## config.mk

```make
export PLATFORM = ihp-sg13g2
export DESIGN_NAME = tx_arbiter
export DESIGN_NICKNAME = d
export VERILOG_FILES = /design/src/rtl/tx_arbiter.sv
export SDC_FILE = /design/constraint.sdc
export NUM_CORES = 1
export LEC_CHECK = 0
export ABC_AREA = 1
export BUFFER_PORTS_ARGS = -buffer_cell sg13g2_buf_2
export CORE_AREA = 25 25 88 91
export DETAILED_ROUTE_END_ITERATION = 10
export DIE_AREA = 0 0 113 116
export PLACE_DENSITY = 0.73
export SYNTH_ARGS = -nofsm -noshare
export SYNTH_HDL_FRONTEND = slang
export SYNTH_SLANG_ARGS = --single-unit
```

## constraint.sdc

```tcl
create_clock -name clk -period 1.6 [get_ports clk]
set_input_delay 0.4 -clock clk [delete_from_list [all_inputs] [get_ports clk]]
set_output_delay 0.4 -clock clk [all_outputs]
set_load 0.005 [all_outputs]
```

## src/rtl/tx_arbiter.sv

```systemverilog
// Round-robin arbiter that shares one parallel-load serial transmitter among N_REQ requesters.
// Define TX_ARB_FIXED_PRIO_EN to replace round-robin with fixed lowest-index-wins priority.
module tx_arbiter #(
   parameter int N_REQ        = 4,
   parameter int DATA_W       = 4,
   parameter int FRAME_CYCLES = 6
) (
   input  logic                      clk,
   input  logic                      reset,
   input  logic [N_REQ-1:0]          req,
   input  logic [N_REQ*DATA_W-1:0]   req_data,
   output logic [N_REQ-1:0]          ack,
   output logic [$clog2(N_REQ)-1:0]  grant_id,
   output logic                      busy,
   output logic                      st,
   output logic [DATA_W-1:0]         data_in
);

   localparam int IDW = $clog2(N_REQ);
   localparam int CW  = $clog2(FRAME_CYCLES) + 1;

   typedef enum logic [1:0] {IDLE, START, WAIT} state_e;

   state_e              state_q;
   logic [CW-1:0]       cnt_q;
   logic [N_REQ-1:0]    ack_q;
   logic [IDW-1:0]      grant_q;
   logic [DATA_W-1:0]   data_q;

   logic                found_d;
   logic [IDW-1:0]      grant_d;
   logic [DATA_W-1:0]   data_d;

   // Winner selection; grant_q doubles as the round-robin pointer in the default build.
   always_comb begin
      found_d = 1'b0;
      grant_d = grant_q;
`ifdef TX_ARB_FIXED_PRIO_EN
      for (int i = N_REQ - 1; i >= 0; i--) begin
         if (req[i]) begin
            found_d = 1'b1;
            grant_d = IDW'(i);
         end
      end
`else
      for (int k = 1; k <= N_REQ; k++) begin
         logic [IDW-1:0] idx;
         idx = IDW'((int'(grant_q) + k) % N_REQ);
         if (!found_d && req[idx]) begin
            found_d = 1'b1;
            grant_d = idx;
         end
      end
`endif
      data_d = '0;
      for (int i = 0; i < N_REQ; i++) begin
         if (grant_d == IDW'(i)) begin
            data_d = req_data[i*DATA_W +: DATA_W];
         end
      end
   end

   always_ff @(posedge clk or negedge reset) begin
      if (!reset) begin
         state_q <= IDLE;
         cnt_q   <= '0;
         ack_q   <= '0;
         grant_q <= IDW'(N_REQ - 1);
         data_q  <= '0;
      end else begin
         ack_q <= '0;
         unique case (state_q)
            IDLE: begin
               if (found_d) begin
                  data_q  <= data_d;
                  grant_q <= grant_d;
                  ack_q   <= {{(N_REQ-1){1'b0}}, 1'b1} << grant_d;
                  state_q <= START;
               end
            end
            START: begin
               cnt_q   <= CW'(FRAME_CYCLES - 1);
               state_q <= WAIT;
            end
            WAIT: begin
               // The counter reaching zero ends the frame; it never wraps below zero.
               if (cnt_q == '0) begin
                  state_q <= IDLE;
               end else begin
                  cnt_q <= cnt_q - CW'(1);
               end
            end
            default: state_q <= IDLE;
         endcase
      end
   end

   assign st       = (state_q == START);
   assign busy     = (state_q != IDLE);
   assign ack      = ack_q;
   assign grant_id = grant_q;
   assign data_in  = data_q;

endmodule

```

## ihp-sg13g2_excerpts/config.mk

```make
# From ihp-sg13g2/config.mk (excerpt)
# A value set with ?= is a default, which the design's own settings replace.
export DONT_USE_CELLS += \
sg13g2_lgcp_1 \
sg13g2_sighold \
sg13g2_slgcp_1 \
sg13g2_dfrbp_2
export MIN_ROUTING_LAYER    ?= Metal2
export MAX_ROUTING_LAYER    ?= Metal5
```

## ihp-sg13g2_excerpts/tech.lef

```lef
# From ihp-sg13g2/lef/sg13g2_tech.lef (excerpt)
LAYER Metal2
  TYPE ROUTING ;
  DIRECTION VERTICAL ;
  PITCH 0.48 ;
  WIDTH 0.20 ;
END Metal2
LAYER Metal3
  TYPE ROUTING ;
  DIRECTION HORIZONTAL ;
  PITCH 0.42 ;
  WIDTH 0.20 ;
END Metal3
LAYER Metal4
  TYPE ROUTING ;
  DIRECTION VERTICAL ;
  PITCH 0.48 ;
  WIDTH 0.20 ;
END Metal4
LAYER Metal5
  TYPE ROUTING ;
  DIRECTION HORIZONTAL ;
  PITCH 0.42 ;
  WIDTH 0.20 ;
END Metal5
# From ihp-sg13g2/lef/sg13g2_stdcell.lef (excerpt)
SITE CoreSite
  CLASS CORE ;
  SIZE 0.48 BY 3.78 ;
END CoreSite
```

## ihp-sg13g2_excerpts/setRC.tcl

```tcl
# From ihp-sg13g2/setRC.tcl (excerpt)
# Resistance in kohm and capacitance in pF, per um of wire. Final timing uses extracted values instead.
set_layer_rc -layer Metal2 -resistance 2.53519E-03 -capacitance 1.69121E-04
set_layer_rc -layer Metal3 -resistance 1.54329E-03 -capacitance 1.82832E-04
set_layer_rc -layer Metal4 -resistance 6.31424E-04 -capacitance 1.66454E-04
set_layer_rc -layer Metal5 -resistance 6.84051E-04 -capacitance 8.57431E-05
set_wire_rc -signal -resistance 2.07259E-03 -capacitance 1.73072E-04
set_wire_rc -clock -resistance 2.48603E-03 -capacitance 1.44812E-04
```

## ihp-sg13g2_excerpts/cells.lib

```liberty
/* Parts of the Liberty data used for synthesis and timing (excerpt, values as in the source).
   Cells: for some kinds of gate, the type with the most instances after synthesis of run 1. It also
   covers part of the worst setup path after synthesis of run 1. Delay tables are given for some
   arcs of that path, cut to the rows and columns near its slews and loads. Further tables are
   examples, with their first few index points only. Everything else is left out. */
/* ihp-sg13g2/lib/sg13g2_stdcell_typ_1p20V_25C.lib */
library (sg13g2_stdcell_typ_1p20V_25C) {
  delay_model : table_lookup;
  capacitive_load_unit (1,pf);
  leakage_power_unit : "1pW";
  time_unit : "1ns";
  voltage_unit : "1V";
  input_threshold_pct_fall : 50;
  input_threshold_pct_rise : 50;
  nom_temperature : 25;
  nom_voltage : 1.2;
  output_threshold_pct_fall : 50;
  output_threshold_pct_rise : 50;
  slew_lower_threshold_pct_fall : 20;
  slew_lower_threshold_pct_rise : 20;
  slew_upper_threshold_pct_fall : 80;
  slew_upper_threshold_pct_rise : 80;
  operating_conditions (sg13g2_stdcell_typ_1p20V_25C) {
    process : 1;
    temperature : 25;
    voltage : 1.2;
  }
  lu_table_template (TIMING_DELAY_7x7ds1) {
    variable_1 : input_net_transition;
    variable_2 : total_output_net_capacitance;
  }
  power_lut_template (passive_POWER_7x1ds1) {
    variable_1 : input_transition_time;
  }
  cell (sg13g2_a21oi_2) {
    area : 14.5152;
    pin (Y) {
      direction : "output";
      function : "!((A1*A2)+B1)";
      max_capacitance : 0.6;
      timing () {
        related_pin : "A2";
        timing_sense : negative_unate;
        timing_type : combinational;
        cell_rise (TIMING_DELAY_7x7ds1) {
          index_1 ("0.0186, 0.0966");
          index_2 ("0.001, 0.0468");
          values ( \
            "0.0509954, 0.185723", \
            "0.0785486, 0.218856" \
          );
        }
      }
    }
    pin (A1) {
      direction : "input";
      capacitance : 0.00581304;
      rise_capacitance : 0.00575811;
      fall_capacitance : 0.00586796;
    }
    pin (A2) {
      direction : "input";
      capacitance : 0.00608028;
      rise_capacitance : 0.00617136;
      fall_capacitance : 0.0059892;
    }
    pin (B1) {
      direction : "input";
      capacitance : 0.00564011;
      rise_capacitance : 0.00578165;
      fall_capacitance : 0.00549856;
    }
  }
  cell (sg13g2_dfrbpq_1) {
    area : 48.9888;
    cell_leakage_power : 510.516;
    pin (Q) {
      direction : "output";
      function : "IQ";
      max_capacitance : 0.3;
    }
    pin (CLK) {
      direction : "input";
      capacitance : 0.00276968;
      rise_capacitance : 0.00296935;
      fall_capacitance : 0.00253673;
      internal_power () {
        rise_power (passive_POWER_7x1ds1) {
          index_1 ("0.0186, 0.0966, 0.174");
          values ( \
            "0.0110468, 0.0106605, 0.0106869" \
          );
        }
      }
    }
    pin (D) {
      direction : "input";
      capacitance : 0.00141962;
      rise_capacitance : 0.00140953;
      fall_capacitance : 0.00142972;
    }
    pin (RESET_B) {
      direction : "input";
      capacitance : 0.00508666;
      rise_capacitance : 0.00509659;
      fall_capacitance : 0.00507838;
    }
    ff (IQ,IQN) {
      clear : "RESET_B'";
      clocked_on : "CLK";
      next_state : "D";
    }
  }
  cell (sg13g2_inv_1) {
    area : 5.4432;
    pin (Y) {
      direction : "output";
      function : "!(A)";
      max_capacitance : 0.3;
      timing () {
        related_pin : "A";
        timing_sense : negative_unate;
        timing_type : combinational;
        cell_fall (TIMING_DELAY_7x7ds1) {
          index_1 ("0.0186, 0.0966, 0.174");
          index_2 ("0.001, 0.0234");
          values ( \
            "0.0198838, 0.0721482", \
            "0.0396842, 0.11785", \
            "0.0504068, 0.151895" \
          );
        }
      }
    }
    pin (A) {
      direction : "input";
      capacitance : 0.00286745;
      rise_capacitance : 0.0029192;
      fall_capacitance : 0.00281571;
    }
  }
  cell (sg13g2_nand2_1) {
    area : 7.2576;
    cell_leakage_power : 81.2456;
    pin (Y) {
      direction : "output";
      function : "!(A*B)";
      max_capacitance : 0.3;
    }
    pin (A) {
      direction : "input";
      capacitance : 0.00288593;
      rise_capacitance : 0.00292764;
      fall_capacitance : 0.00284422;
    }
    pin (B) {
      direction : "input";
      capacitance : 0.00297812;
      rise_capacitance : 0.00309603;
      fall_capacitance : 0.0028602;
    }
  }
  cell (sg13g2_nand3_1) {
    area : 9.072;
    pin (Y) {
      direction : "output";
      function : "!(A*B*C)";
      max_capacitance : 0.3;
      timing () {
        related_pin : "A";
        timing_sense : negative_unate;
        timing_type : combinational;
        cell_fall (TIMING_DELAY_7x7ds1) {
          index_1 ("0.0186, 0.0966");
          index_2 ("0.001, 0.0234");
          values ( \
            "0.0439296, 0.180243", \
            "0.0694206, 0.217081" \
          );
        }
      }
    }
    pin (A) {
      direction : "input";
      capacitance : 0.00287977;
      rise_capacitance : 0.00291574;
      fall_capacitance : 0.0028438;
    }
    pin (B) {
      direction : "input";
      capacitance : 0.00300949;
      rise_capacitance : 0.00311491;
      fall_capacitance : 0.00290407;
    }
    pin (C) {
      direction : "input";
      capacitance : 0.00297917;
      rise_capacitance : 0.00310025;
      fall_capacitance : 0.00285809;
    }
  }
  cell (sg13g2_nor2_1) {
    area : 7.2576;
    cell_leakage_power : 82.9235;
    pin (Y) {
      direction : "output";
      function : "!(A+B)";
      max_capacitance : 0.3;
    }
    pin (A) {
      direction : "input";
      capacitance : 0.00304068;
      rise_capacitance : 0.00301218;
      fall_capacitance : 0.00306918;
    }
    pin (B) {
      direction : "input";
      capacitance : 0.00291906;
      rise_capacitance : 0.00299277;
      fall_capacitance : 0.00284534;
    }
  }
  cell (sg13g2_nor2b_2) {
    area : 12.7008;
    pin (Y) {
      direction : "output";
      function : "!(A+!B_N)";
      max_capacitance : 0.6;
      timing () {
        related_pin : "A";
        timing_sense : negative_unate;
        timing_type : combinational;
        cell_fall (TIMING_DELAY_7x7ds1) {
          index_1 ("0.0186, 0.0966");
          index_2 ("0.001, 0.0468, 0.078");
          values ( \
            "0.0200522, 0.0762119, 0.112291", \
            "0.0392955, 0.122412, 0.161426" \
          );
        }
      }
    }
    pin (A) {
      direction : "input";
      capacitance : 0.00567165;
      rise_capacitance : 0.00582798;
      fall_capacitance : 0.00551533;
    }
    pin (B_N) {
      direction : "input";
      capacitance : 0.00268047;
      rise_capacitance : 0.00272502;
      fall_capacitance : 0.00263592;
    }
  }
  cell (sg13g2_xnor2_1) {
    area : 14.5152;
    pin (Y) {
      direction : "output";
      function : "!(A^B)";
      max_capacitance : 0.3;
      timing () {
        related_pin : "B";
        timing_sense : non_unate;
        timing_type : combinational;
        cell_rise (TIMING_DELAY_7x7ds1) {
          index_1 ("0.0186, 0.0966");
          index_2 ("0.0234, 0.039");
          values ( \
            "0.18021, 0.270233", \
            "0.216223, 0.306536" \
          );
        }
      }
    }
    pin (A) {
      direction : "input";
      capacitance : 0.00562179;
      rise_capacitance : 0.00565498;
      fall_capacitance : 0.0055886;
    }
    pin (B) {
      direction : "input";
      capacitance : 0.00508831;
      rise_capacitance : 0.00510961;
      fall_capacitance : 0.00506701;
    }
  }
}
```

# ---- Yosys cells after proc, flatten, opt, wreduce, memory -nomap -nowiden
# Index checks and enable logic that the tools add are counted.
dict set report totals {
  output_inout_bits 12
  regBits 16
  inputBits 22
  elab_cells 64
}
dict set report op_classes {
  order_cmp 4
  n_eq_ne 8
  n_reduce_logical 14
  add_sub_neg 5
  n_shift 1
  mux 27
}
# cell n
set ops {}
lappend ops {{$mux W4} 7}
lappend ops {{$lt A2 B3 Y1 const B} 4}
lappend ops {{$mux W2} 6}
lappend ops {{$bmux W1 S2} 4}
lappend ops {{$mux W1} 8}
lappend ops {{$pmux W4 S2} 1}
lappend ops {{$eq A2 B2 Y1 const B} 3}
lappend ops {{$ne A2 B2 Y1 const B} 3}
lappend ops {{$pmux W2 S3} 1}
lappend ops {{$reduce_and A2 Y1} 3}
lappend ops {{$add A2 B1 Y2 const B} 2}
lappend ops {{$add A2 B2 Y2 const B} 2}
lappend ops {{$eq A2 B1 Y1 const B} 2}
lappend ops {{$logic_not A2 Y1} 2}
lappend ops {{$logic_not A4 Y1} 1}
lappend ops {{$reduce_bool A2 Y1} 2}
lappend ops {{$shl A1 B2 Y4 const A} 1}
lappend ops {{$sub A4 B1 Y4 const B} 1}
lappend ops {{$logic_and A1 B1 Y1} 3}
lappend ops {{$logic_not A1 Y1} 3}

# ---- Longest topological paths before layout
# Gate-level depths: netlist of run 1.
dict set report depth {
  word_depth 18
  mapped_depth 16
  mapped_depth_nobuf 14
}

# ---- Worst setup path before layout of run 1
# OpenSTA, ideal clock, no wires.
dict set report synth_path {
  path_kind {input port to flip-flop}
  startpoint {input req[3]}
  endpoint {register data_q[3], in the netlist data_in[3]}
  setup_slack_ns 0.208
  arrival_ns 1.274
  stages 11
  n_path_buf 0
  t_required_ns 1.482
  setup_ns 0.118
  cell_sequence {nand2_1 -> nand2_2 -> nor2_1 -> inv_1 -> a21oi_2 -> xnor2_1 -> nor2_2 -> nand2_1 -> nand3_1 -> nor2b_2 -> nor2b_2}
}
dict set report synth_via {
  elab_chain_len 17
  word_cells_on_any_way 31
  classes_between {eq/ne: 3; mux: 20; reduce/logical: 8}
}
# element line
set synth_lines {}
lappend synth_lines {{from (decl)} 10} ;# input logic [N_REQ-1:0] req,
lappend synth_lines {{$bmux W1 S2} 49} ;# if (!found_d && req[idx]) begin
lappend synth_lines {{$mux W1 (not written as such)} 49}
lappend synth_lines {{$mux W1} 49}
lappend synth_lines {{$logic_not A1 Y1} 49}
lappend synth_lines {{$logic_and A1 B1 Y1} 49}
lappend synth_lines {{$mux W1} 49}
lappend synth_lines {{$logic_not A1 Y1} 49}
lappend synth_lines {{$logic_and A1 B1 Y1} 49}
lappend synth_lines {{$mux W1} 49}
lappend synth_lines {{$logic_not A1 Y1} 49}
lappend synth_lines {{$logic_and A1 B1 Y1} 49}
lappend synth_lines {{$mux W2} 49}
lappend synth_lines {{$logic_not A2 Y1} 57} ;# if (grant_d == IDW'(i)) begin
lappend synth_lines {{$mux W4 (4 in a row)} 57}
lappend synth_lines {{to (signal assigned)} 75} ;# data_q <= data_d;
lappend synth_lines {{to (decl)} 28} ;# logic [DATA_W-1:0] data_q;
# Parallel ways exist; a longest one is shown, timed or not. The select of a mux whose other input is x is not followed.
# A chain may end at the register's enable or synchronous reset.

# ---- Worst setup path after layout of run 1
dict set report layout_path {
  startpoint {register grant_q[0], in the netlist grant_id[0]}
  endpoint {register data_q[3], in the netlist data_in[3]}
}
dict set report layout_via {
  elab_chain_len 18
  word_cells_on_any_way 35
  classes_between {add/sub: 4; eq/ne: 3; mux: 20; reduce/logical: 8}
}
# element line
set layout_lines {}
lappend layout_lines {{from (decl)} 27} ;# logic [IDW-1:0] grant_q;
lappend layout_lines {{from (signal assigned)} 68} ;# grant_q <= IDW'(N_REQ - 1);
lappend layout_lines {{from (signal assigned)} 76} ;# grant_q <= grant_d;
lappend layout_lines {{$add A2 B1 Y2} 48} ;# idx = IDW'((int'(grant_q) + k) % N_REQ);
lappend layout_lines {{$bmux W1 S2} 49}
lappend layout_lines {{$mux W1 (not written as such)} 49}
lappend layout_lines {{$mux W1} 49}
lappend layout_lines {{$logic_not A1 Y1} 49}
lappend layout_lines {{$logic_and A1 B1 Y1} 49}
lappend layout_lines {{$mux W1} 49}
lappend layout_lines {{$logic_not A1 Y1} 49}
lappend layout_lines {{$logic_and A1 B1 Y1} 49}
lappend layout_lines {{$mux W1} 49}
lappend layout_lines {{$logic_not A1 Y1} 49}
lappend layout_lines {{$logic_and A1 B1 Y1} 49}
lappend layout_lines {{$mux W2} 49}
lappend layout_lines {{$logic_not A2 Y1} 57}
lappend layout_lines {{$mux W4 (4 in a row)} 57}
# Parallel ways exist; a longest one is shown, timed or not. The select of a mux whose other input is x is not followed.

# ---- The excerpt's cells in the synthesized netlist of run 1
# cell_type n total_area_um2
set synth_cell_usage {}
lappend synth_cell_usage {nor2_1 20 145.2}
lappend synth_cell_usage {nand2_1 19 137.9}
lappend synth_cell_usage {dfrbpq_1 16 783.8}
lappend synth_cell_usage {nand3_1 15 136.1}
lappend synth_cell_usage {inv_1 12 65.3}
lappend synth_cell_usage {xnor2_1 3 43.5}
lappend synth_cell_usage {a21oi_2 2 29.0}
lappend synth_cell_usage {nor2b_2 2 25.4}
lappend synth_cell_usage {{types not in the excerpt (14)} 41 435.4}
lappend synth_cell_usage {total 130 1801.7}

# ---- Slew, load and delay along the worst setup path after synthesis of run 1
# OpenSTA, ideal clock, no wires.
dict set report synth_path_start {
  path_kind {input port to flip-flop}
  input_arrival_ns 0.4000
}
# cell_type pins edge_in_out input_transition_ns load_pF arc_delay_ns t_out_ns
set synth_arcs {}
lappend synth_arcs {nand2_1 {B to Y} {fall to rise} 0.0000 0.0060 0.0335 0.4335}
lappend synth_arcs {nand2_2 {B to Y} {rise to fall} 0.0353 0.0144 0.0686 0.5021}
lappend synth_arcs {nor2_1 {A to Y} {fall to rise} 0.0551 0.0058 0.0821 0.5841}
lappend synth_arcs {inv_1 {A to Y} {rise to fall} 0.0703 0.0060 0.0485 0.6326}
lappend synth_arcs {a21oi_2 {A2 to Y} {fall to rise} 0.0344 0.0160 0.1010 0.7336}
lappend synth_arcs {xnor2_1 {B to Y} {rise to rise} 0.0939 0.0272 0.2370 0.9706}
lappend synth_arcs {nor2_2 {A to Y} {rise to fall} 0.2516 0.0087 0.0959 1.0664}
lappend synth_arcs {nand2_1 {A to Y} {fall to rise} 0.0652 0.0029 0.0419 1.1083}
lappend synth_arcs {nand3_1 {A to Y} {rise to fall} 0.0319 0.0055 0.0761 1.1845}
lappend synth_arcs {nor2b_2 {A to Y} {fall to rise} 0.0737 0.0058 0.0607 1.2452}
lappend synth_arcs {nor2b_2 {A to Y} {rise to fall} 0.0522 0.0014 0.0290 1.2742}
dict set report synth_capture {
  arrival_ns 1.2742
  t_required_ns 1.4820
  setup_slack_ns 0.2078
}

==> impl_results.md, run 1 <==
- CORE AREA: 0.00401 mm²
- Max Cap Viol: 0
- Starting DRT DRC Count: 62
- Inst Count DP: 169
- Worst path cell trace: xnor2_1 -> inv_2 -> nand2_2 -> nand2_2 -> a21oi_2 -> xnor2_1 -> buf_2 -> buf_1 -> nand3_1 -> nand3_1 -> nor2b_2 -> nor2b_2
- Die Y: 116 µm
- DP HPWL: 3.07 mm
- # DRC: 0
- Status: finished, final reports clean
- Setup crit start kind: register
- Final-report hold violation count: 0
- Root Buffer: buf_2
- Syn_nets: 152
- Fin area: 0.00221 mm²
- Register area share after synthesis: 0.435
- Post-Route WL: 3.64 mm
- Routed WL per cell: 20.2 µm
- Post-synthesis compound-gate area fraction: 0.0876
- Placed cell areas: 0.00210 mm²
- Post-layout min period: 1.49 ns
- Cts bufs inserted: 5
- CTS tree: done
- Slowest cell on the critical path: dfrbpq_1
- CP Class: reg -> reg
- CTS Hold Buffers Added: 0
- # diodes: 0
- Total clock sinks: 16
- Latest clock arrival within the worst-skew pair: 0.17 ns
- Cell variety after synth: 22
- Most frequent cells after synthesis: nor2_1, nand2_1, dfrbpq_1
- CTS max path bufs: 2
- DR vias/cell: 5.27
- Synthesized flop and latch total: 16
- Wire length of the first global-routing pass: 5.72 mm
- Setup Skew: 0.00307 ns
- Post-Syn Area per Cell: 13.9 µm²
- Fillers: 254
- P&R area growth vs syn: 22.6%
- H-tree levels: 2
- Worst-path maximum fanout: 6
- I/O pin count: 34
- Worst EP required: 1.66 ns
- Share of cells above drive strength 1: 0.311
- Worst Hold Class: reg -> reg
- Crit. End Element: register
- Period utilization: 0.930
- Die extent in x: 113 µm
- IO buf count: 33
- Busiest layer in global routing: Metal2
- Synth top area share: 0.435
- GRT Total Usage: 0.0395
- Initial Utilization: 0.449
- Ys flop type: dfrbpq_1
- Clk slew on worst S/H paths: 0.05 ns
- Metal4 Usage GRT: 0
- Mapped Area: 0.00180 mm²
- Congestion Overflow GR: 0
- Max-fanout violation count: 0
- Routed vias: 949
- Post-synth top area cell: dfrbpq_1
- Simple-gate share of the synthesized area: 0.369
- Final max-slew violation count: 0
- Largest net degree at the start of global routing: 9
- XOR/XNOR share of the synthesized area: 0.0242
- Routed Antenna Nets: 0
- Max frequency: 672 MHz
- Vias in the first global route: 964
- Grt Metal2 use: 0.105
- Top cells by area, synth: dfrbpq_1, nor2_1, nand2_1
- Post-layout util: 0.551
- Antenna violations before repair: 0
- Cells after synthesis: 130
- Count leader, synth: nor2_1
- Cell row count: 17
- Crit path DAT: 1.55 ns
- GP Congestion: 0.500
- Final Non-Filler Cells: 180
- First-pass iteration count of the detailed router: 4
- Largest family of logic cells by synthesized area: simple AND/OR/NAND/NOR gates
- DIE AREA: 0.0131 mm²
- Final setup vio count: 0
- Pin slew with the least headroom to its limit: 0.218 ns
- Mux contribution to synthesized area: 0
- Worst path max stage delay: 0.31 ns
- Relative slew margins: 0.913
- Taps Inserted: 0
- Metal3 Use GR: 0.0571
- Final net count: 204
- Yosys warns: 1
critical path, delay by kind of cell (launching register included):
kind	cells	cell delay [ns]
simple gates	6	0.32
compound gates	1	0.11
buf+inv	3	0.29
flops	1	0.31
xor+xnor	2	0.34
layout by cell type, fill, tap and decap left out, types with 2 or more instances in the layout:
cell type | netlist | final
dfrbpq_1 | 16 | 16
buf_2 | 1 | 40
buf_1 | 0 | 11
nand3_1 | 15 | 15
nand2_2 | 5 | 5
nand2_1 | 19 | 19
xnor2_1 | 3 | 3
inv_1 | 12 | 12
nor2b_2 | 2 | 3
a21oi_1 | 6 | 6
a21oi_2 | 2 | 2
nor2_1 | 20 | 20
nor2b_1 | 8 | 7
o21ai_1 | 7 | 7
inv_2 | 2 | 2
nand2b_1 | 5 | 5
per-stage QoR:
step | setup WS [ns] | TNS (ns) | hold WS (ns)
after floorplan | 0.208 | 0 | 0.257
final | 0.112 | 0 | 0.292
after CTS | 0.0336 | 0 | 0.288
after global routing | -0.0270 | -0.0778 | 0.303
after detailed placement | -0.0241 | -0.0327 | 0.274
after global placement | 0.00236 | 0 | 0.271
per-layer routing:
metal,share of wire,wire length (µm),up-vias
Metal1,-,-,527
Metal2,0.59,2140,405
Metal3,0.39,1430,17
Metal4,0.019,68,0
Metal5,0,0,-
cell families after synthesis:
logic type / Yosys count
xor+xnor: 3
simple gates: 78
flops: 16
compound gates: 16
buf+inv: 17
layout make-up:
cell class | instances | area [µm²] | share of cell area
Sequential cell | 16 | 784 | 0.355
Clock buffer | 5 | 45.4 | 0.0205
Multi-Input combinational cell | 97 | 869 | 0.394
Timing Repair Buffer | 47 | 412 | 0.187
Inverter | 15 | 98.0 | 0.0444
state kept, by name, indices dropped and copies added, names as in the netlist:
signal and count:
ack 4, cnt_q 4, data_in 4, grant_id 2, state_q 2
timing repair:
| action | 4_1_cts | 5_1_grt |
|---|---|---|
| setup endpoints to repair | 0 | 7 |
| setup buffers | 0 | 6 |
| resized for setup | 0 | 1 |
final timing paths:
path / start / endpoint / slack (ns) / cells past startpoint
hold / removal: cnt_q[3]$_DFFE_PN0P_ / cnt_q[3]$_DFFE_PN0P_ / 0.29 / 2
min in group asynchronous: reset / ack[2]$_DFF_PN0_ / 0.47 / 1
setup / recovery: grant_id[0]$_DFFE_PN1P_ / data_in[3]$_DFFE_PN0P_ / 0.11 / 12
hold reg to reg: cnt_q[3]$_DFFE_PN0P_ / cnt_q[3]$_DFFE_PN0P_ / 0.29 / 2
setup reg to reg: grant_id[0]$_DFFE_PN1P_ / data_in[3]$_DFFE_PN0P_ / 0.11 / 12
max in group asynchronous: reset / state_q[1]$_DFFE_PN0P_ / 0.92 / 2
Power of run 1 is not shown: default switching activity piles up to over one toggle a cycle in this logic, so the estimate is an artifact.
==> inputs of run 2 (changes only) <==
Settings changed: CELL_PAD_IN_SITES_DETAIL_PLACEMENT from default to 2, CELL_PAD_IN_SITES_GLOBAL_PLACEMENT from default to 2, CORE_AREA 25 25 88 91 to default, CORE_MARGIN from default to 20, CORE_UTILIZATION from default to 31, DIE_AREA 0 0 113 116 to default, PLACE_DENSITY 0.73 to default, PLACE_DENSITY_LB_ADDON from default to 0.12.
==> run 2 against run 1 <==
Against the previous run: largest cell class unchanged; maximum frequency is 4.0% higher; sequential cell count unchanged; hold slack better by 0.0013 ns; non-clock buffer count fell by 2.
==> impl_results.md, run 2 (same netlist as run 1, synthesis figures left out) <==
- Routed WL per cell: 25.3 µm
- CP Class: reg -> reg
- Initial Utilization: 0.331
- Commonest non-fill, non-tap cell in the layout: buf_2
- Relative slew margins: 0.914
- Antenna violations before repair: 0
- Routed Antenna Nets: 0
- Largest net degree at the start of global routing: 9
- Worst path cell trace: xnor2_1 -> inv_2 -> nand2_2 -> nand2_2 -> inv_1 -> nand2_1 -> nand2b_1 -> nand3_1 -> buf_2 -> nor2_2 -> a21oi_1 -> nor2b_1 -> nor2b_1
- Congestion Overflow GR: 0
- Busiest layer in global routing: Metal2
- Root Buffer: buf_4
- Crit path buf inv count: 3
- Wire length of the first global-routing pass: 7.26 mm
- GRT Total Usage: 0.0479
- Post-layout util: 0.407
- FF-to-FF Start: grant_id[0]$_DFFE_PN1P_
- Die Y: 116 µm
- Cell row count: 19
- Grt Metal2 use: 0.117
- Final-report hold violation count: 0
- Worst-path maximum fanout: 8
- Total clock sinks: 16
- Die extent in x: 116 µm
- Max-fanout violation count: 0
- Status: finished, final reports clean
- Share of cells above drive strength 1: 0.320
- Top Family by Delay on Critical Path: simple AND/OR/NAND/NOR gates
- DIE AREA: 0.0135 mm²
- Metal4 Usage GRT: 0
- Area occupied by multi-input gates: 869 µm²
- Final net count: 202
- DR vias/cell: 5.37
- Beginning of the worst hold path: cnt_q[3]$_DFFE_PN0P_
- Worst Hold Class: reg -> reg
- Taps Inserted: 0
- Metal3 Use GR: 0.0794
- I/O pin count: 34
- CTS max path bufs: 2
- # diodes: 0
- CORE AREA: 0.00545 mm²
- Period utilization: 0.894
- Vias in the first global route: 1133
- First-pass iteration count of the detailed router: 4
- Routed vias: 955
- Crit path from: grant_id[0]$_DFFE_PN1P_
- H-tree levels: 2
- Latest clock arrival within the worst-skew pair: 0.18 ns
- Post-layout min period: 1.43 ns
- Max frequency: 699 MHz
- Max Cap Viol: 0
- Worst path max stage delay: 0.26 ns
- Post-Route WL: 4.50 mm
- P&R area growth vs syn: 23.1%
- Sequential Area: 786 µm²
- Unrepaired setup endpoints after global routing: false
- Crit path DAT: 1.49 ns
- # DRC: 0
- Setup Skew: 0.00519 ns
- Starting DRT DRC Count: 30
- IO buf count: 33
- Crit. End Element: register
- Most frequent cells in the layout: buf_2, nor2_1, nand2_1
- DP HPWL: 3.80 mm
- Setup crit start kind: register
- Worst EP required: 1.66 ns
- Setup TNS: 0 ns
- GP Congestion: 0.555
- Setup slack, reg-to-reg: 0.17 ns
- Fillers: 401
- Cts bufs inserted: 5
- CTS tree: done
- Slowest cell on the critical path: dfrbpq_2
- Final max-slew violation count: 0
- Pin slew with the least headroom to its limit: 0.215 ns
- Clk slew on worst S/H paths: 0.04 ns
- Final setup vio count: 0
-- run 2: cell types whose count changed in the layout (fill, tap and decap cells not counted), sizes merged --
cell and change:
buf -2
-- run 2: timing repair --
| action | CTS | global route |
|---|---|---|
| setup buffers | 1 | 1 |
| hold buffers | 0 | 0 |
| pin swaps | 1 | 1 |
| cloned | 0 | 0 |
| setup endpoints to repair | 1 | 8 |
| resized for setup | 0 | 2 |
-- run 2: final timing paths --
kind                       cells after the start                      to
max                                           13  data_in[0]$_DFFE_PN0P_
min                                            2    cnt_q[3]$_DFFE_PN0P_
min reg2reg                                    2    cnt_q[3]$_DFFE_PN0P_
max in group asynchronous                      2        ack[1]$_DFF_PN0_
min in group asynchronous                      1  data_in[1]$_DFFE_PN0P_
max reg2reg                                   13  data_in[0]$_DFFE_PN0P_
-- run 2: per-layer routing --
| metal | routed length (µm) | part of all wire |
|---|---|---|
| Metal2 | 2390 | 0.53 |
| Metal3 | 2080 | 0.46 |
| Metal4 | 22 | 0.0049 |
| Metal5 | 0 | 0 |
-- run 2: cell type report --
type | instances | share of cell area
Timing Repair Buffer | 45 | 0.177
Inverter | 15 | 0.0442
Clock buffer | 5 | 0.0327
Multi-Input combinational cell | 97 | 0.392
Sequential cell | 16 | 0.354
-- run 2: stage by stage --
step / std cells / setup WS (ns) / cell area, µm² / hold slack, ns
floorplan: 130 / 0.208 / 1800 / 0.257
global placement: 171 / 0.00285 / 2120 / 0.274
detailed placement: 171 / -0.0763 / 2120 / 0.285
CTS: 177 / 0.0377 / 2200 / 0.295
global route: 178 / 0.000726 / 2220 / 0.308
finish: 178 / 0.170 / 2220 / 0.294
-- run 2: worst min-delay path: stages, from the launching register on --
cell	delay [ns]
dfrbpq_1	0.19
o21ai_1	0.04
a21oi_1	0.03
Power of run 2 is left out for the same reason.
==> inputs of run 3 (changes only) <==
Settings changed: CELL_PAD_IN_SITES_DETAIL_PLACEMENT 2 to 1, CELL_PAD_IN_SITES_GLOBAL_PLACEMENT 2 to 1, CORE_UTILIZATION 31 to 25, SETUP_SLACK_MARGIN from default to 0.15.
==> run 3 against run 2 <==
Against the previous run: via count increased by 1.7%; maximum frequency increased by 4.3%; die area up 15%; sequential cell count unchanged; final cell count increased by 5.1%; global-route usage fell by 0.77 points; setup slack improved by 0.059 ns; clock-buffer cell count unchanged; critical path depth unchanged; non-clock buffer count rose by 9; clock skew fell by 0.0011 ns.
==> impl_results.md, run 3 (same netlist as run 1, synthesis figures left out) <==
- Latest clock arrival within the worst-skew pair: 0.19 ns
- Routed wl Metal3: 1.78 mm
- Routed vias: 971
- Worst path cell trace: buf_8 -> nand2_1 -> nand2_2 -> nand2_1 -> nand2_2 -> a21oi_2 -> xnor2_1 -> buf_2 -> nand2_2 -> nor2b_1 -> nor2_1 -> nor2b_2 -> nor2b_2
- Post-layout util: 0.351
- Max-fanout violation count: 0
- Max Cap Viol: 0
- P&R area growth vs syn: 30.8%
- First-pass iteration count of the detailed router: 3
- Most used cell along the critical path: nand2_2
- CTS max path bufs: 2
- Area occupied by multi-input gates: 896 µm²
- GRT Total Usage: 0.0402
- Cts bufs inserted: 5
- Total clock sinks: 16
- Most frequent cells in the layout: buf_2, nor2_1, nand2_1, nand3_1
- Final-report hold violation count: 0
- Unrepaired setup endpoints after global routing: true
- Placed cell areas: 0.00212 mm²
- Setup WS pre-CTS: -0.0563 ns
- Crit. End Element: register
- Clk slew on worst S/H paths: 0.04 ns
- Final net count: 211
- Antenna violations before repair: 0
- Root Buffer: buf_4
- Starting DRT DRC Count: 26
- Final max-slew violation count: 0
- Metal2 WL: 2.55 mm
- Worst-path maximum fanout: 6
- Fin area: 0.00236 mm²
- Worst Hold Class: reg -> reg
- Fillers: 519
- # DRC: 0
- Largest net degree at the start of global routing: 9
- I/O pin count: 34
- Wire length of the first global-routing pass: 6.83 mm
- Period utilization: 0.857
- Worst path max stage delay: 0.25 ns
- Share of cells above drive strength 1: 0.380
- Setup TNS: 0 ns
- Crit path DAT: 1.44 ns
- Taps Inserted: 0
- Sequential Area: 787 µm²
- CORE AREA: 0.00671 mm²
- Routed Antenna Nets: 0
- Die Y: 125 µm
- DP HPWL: 3.53 mm
- Post-Route WL: 4.33 mm
- Relative slew margins: 0.921
- Worst EP required: 1.67 ns
- DR vias/cell: 5.19
- Post-layout min period: 1.37 ns
- Die extent in x: 125 µm
- Setup crit start kind: register
- Vias in the first global route: 1103
- Commonest non-fill, non-tap cell in the layout: buf_2
- GP Congestion: 0.514
- Cell row count: 21
- IO buf count: 33
- Pin slew with the least headroom to its limit: 0.198 ns
- Congestion Overflow GR: 0
- Final setup vio count: 0
- # diodes: 0
- Setup Skew: 0.00412 ns
- Worst setup margin: 0.228 ns
- DIE AREA: 0.0156 mm²
- Crit path buf inv count: 2
- CTS tree: done
- Status: finished, final reports clean
- Routed WL per cell: 23.2 µm
- Wire length on Metal4: 2 µm
- Top Family by Delay on Critical Path: simple AND/OR/NAND/NOR gates
- Max frequency: 729 MHz
- Slowest cell on the critical path: dfrbpq_2
- CP Class: reg -> reg
- Initial Utilization: 0.269
- H-tree levels: 2
run 3: cell types whose count changed in the layout (fill, tap and decap cells not counted), moves of 2 or more:
| cell | before | now |
|---|---|---|
| buf_8 | 0 | 2 |
| inv_1 | 12 | 10 |
| nand2_1 | 19 | 15 |
| inv_2 | 2 | 4 |
| nor2_2 | 1 | 3 |
| buf_1 | 9 | 14 |
| nor2_1 | 20 | 18 |
| nand2_2 | 5 | 9 |
run 3: layout make-up:
cell class,instances,area share
Timing Repair Buffer,54,0.212
Inverter,15,0.0431
Multi-Input combinational cell,97,0.380
Clock buffer,5,0.0308
Sequential cell,16,0.334
run 3: metrics by stage:
stage / instances / hold WS [ns]
floorplan: 130 / 0.257
global placement: 171 / 0.275
detailed placement: 171 / 0.291
CTS: 178 / 0.302
global route: 187 / 0.318
finish: 187 / 0.294
run 3: per-layer routing:
| metal | global-route usage | up-vias | part of all wire |
|---|---|---|---|
| Metal5 | 0 | - | 0 |
| Metal3 | 0.0608 | 2 | 0.41 |
| Metal4 | 0 | 0 | 0.00046 |
| Metal1 | - | 546 | - |
| Metal2 | 0.106 | 423 | 0.59 |
run 3: worst min-delay path, cell delays in order (launching register included):
cell,delay [ns]
dfrbpq_1,0.18
o21ai_1,0.05
a21oi_1,0.03
run 3: final timing paths:
check,startpoint,to,slack (ns),cells after the start
max in group asynchronous,reset,ack[2]$_DFF_PN0_,0.93,2
worst min register to register,cnt_q[3]$_DFFE_PN0P_,cnt_q[3]$_DFFE_PN0P_,0.29,2
worst max-delay path,grant_id[0]$_DFFE_PN1P_,data_in[3]$_DFFE_PN0P_,0.23,13
worst max register to register,grant_id[0]$_DFFE_PN1P_,data_in[3]$_DFFE_PN0P_,0.23,13
min in group asynchronous,reset,cnt_q[2]$_DFFE_PN0P_,0.44,1
worst min-delay path,cnt_q[3]$_DFFE_PN0P_,cnt_q[3]$_DFFE_PN0P_,0.29,2
run 3: repair_timing:
| action | CTS | global route |
|---|---|---|
| pin swaps | 1 | 9 |
| endpoints found under the hold margin | 0 | 0 |
| gates resized for setup | 2 | 20 |
| setup buffers | 2 | 9 |
| hold buffers | 0 | 0 |
| setup endpoints to repair | 5 | 5 |
Power of run 3 is left out for the same reason.
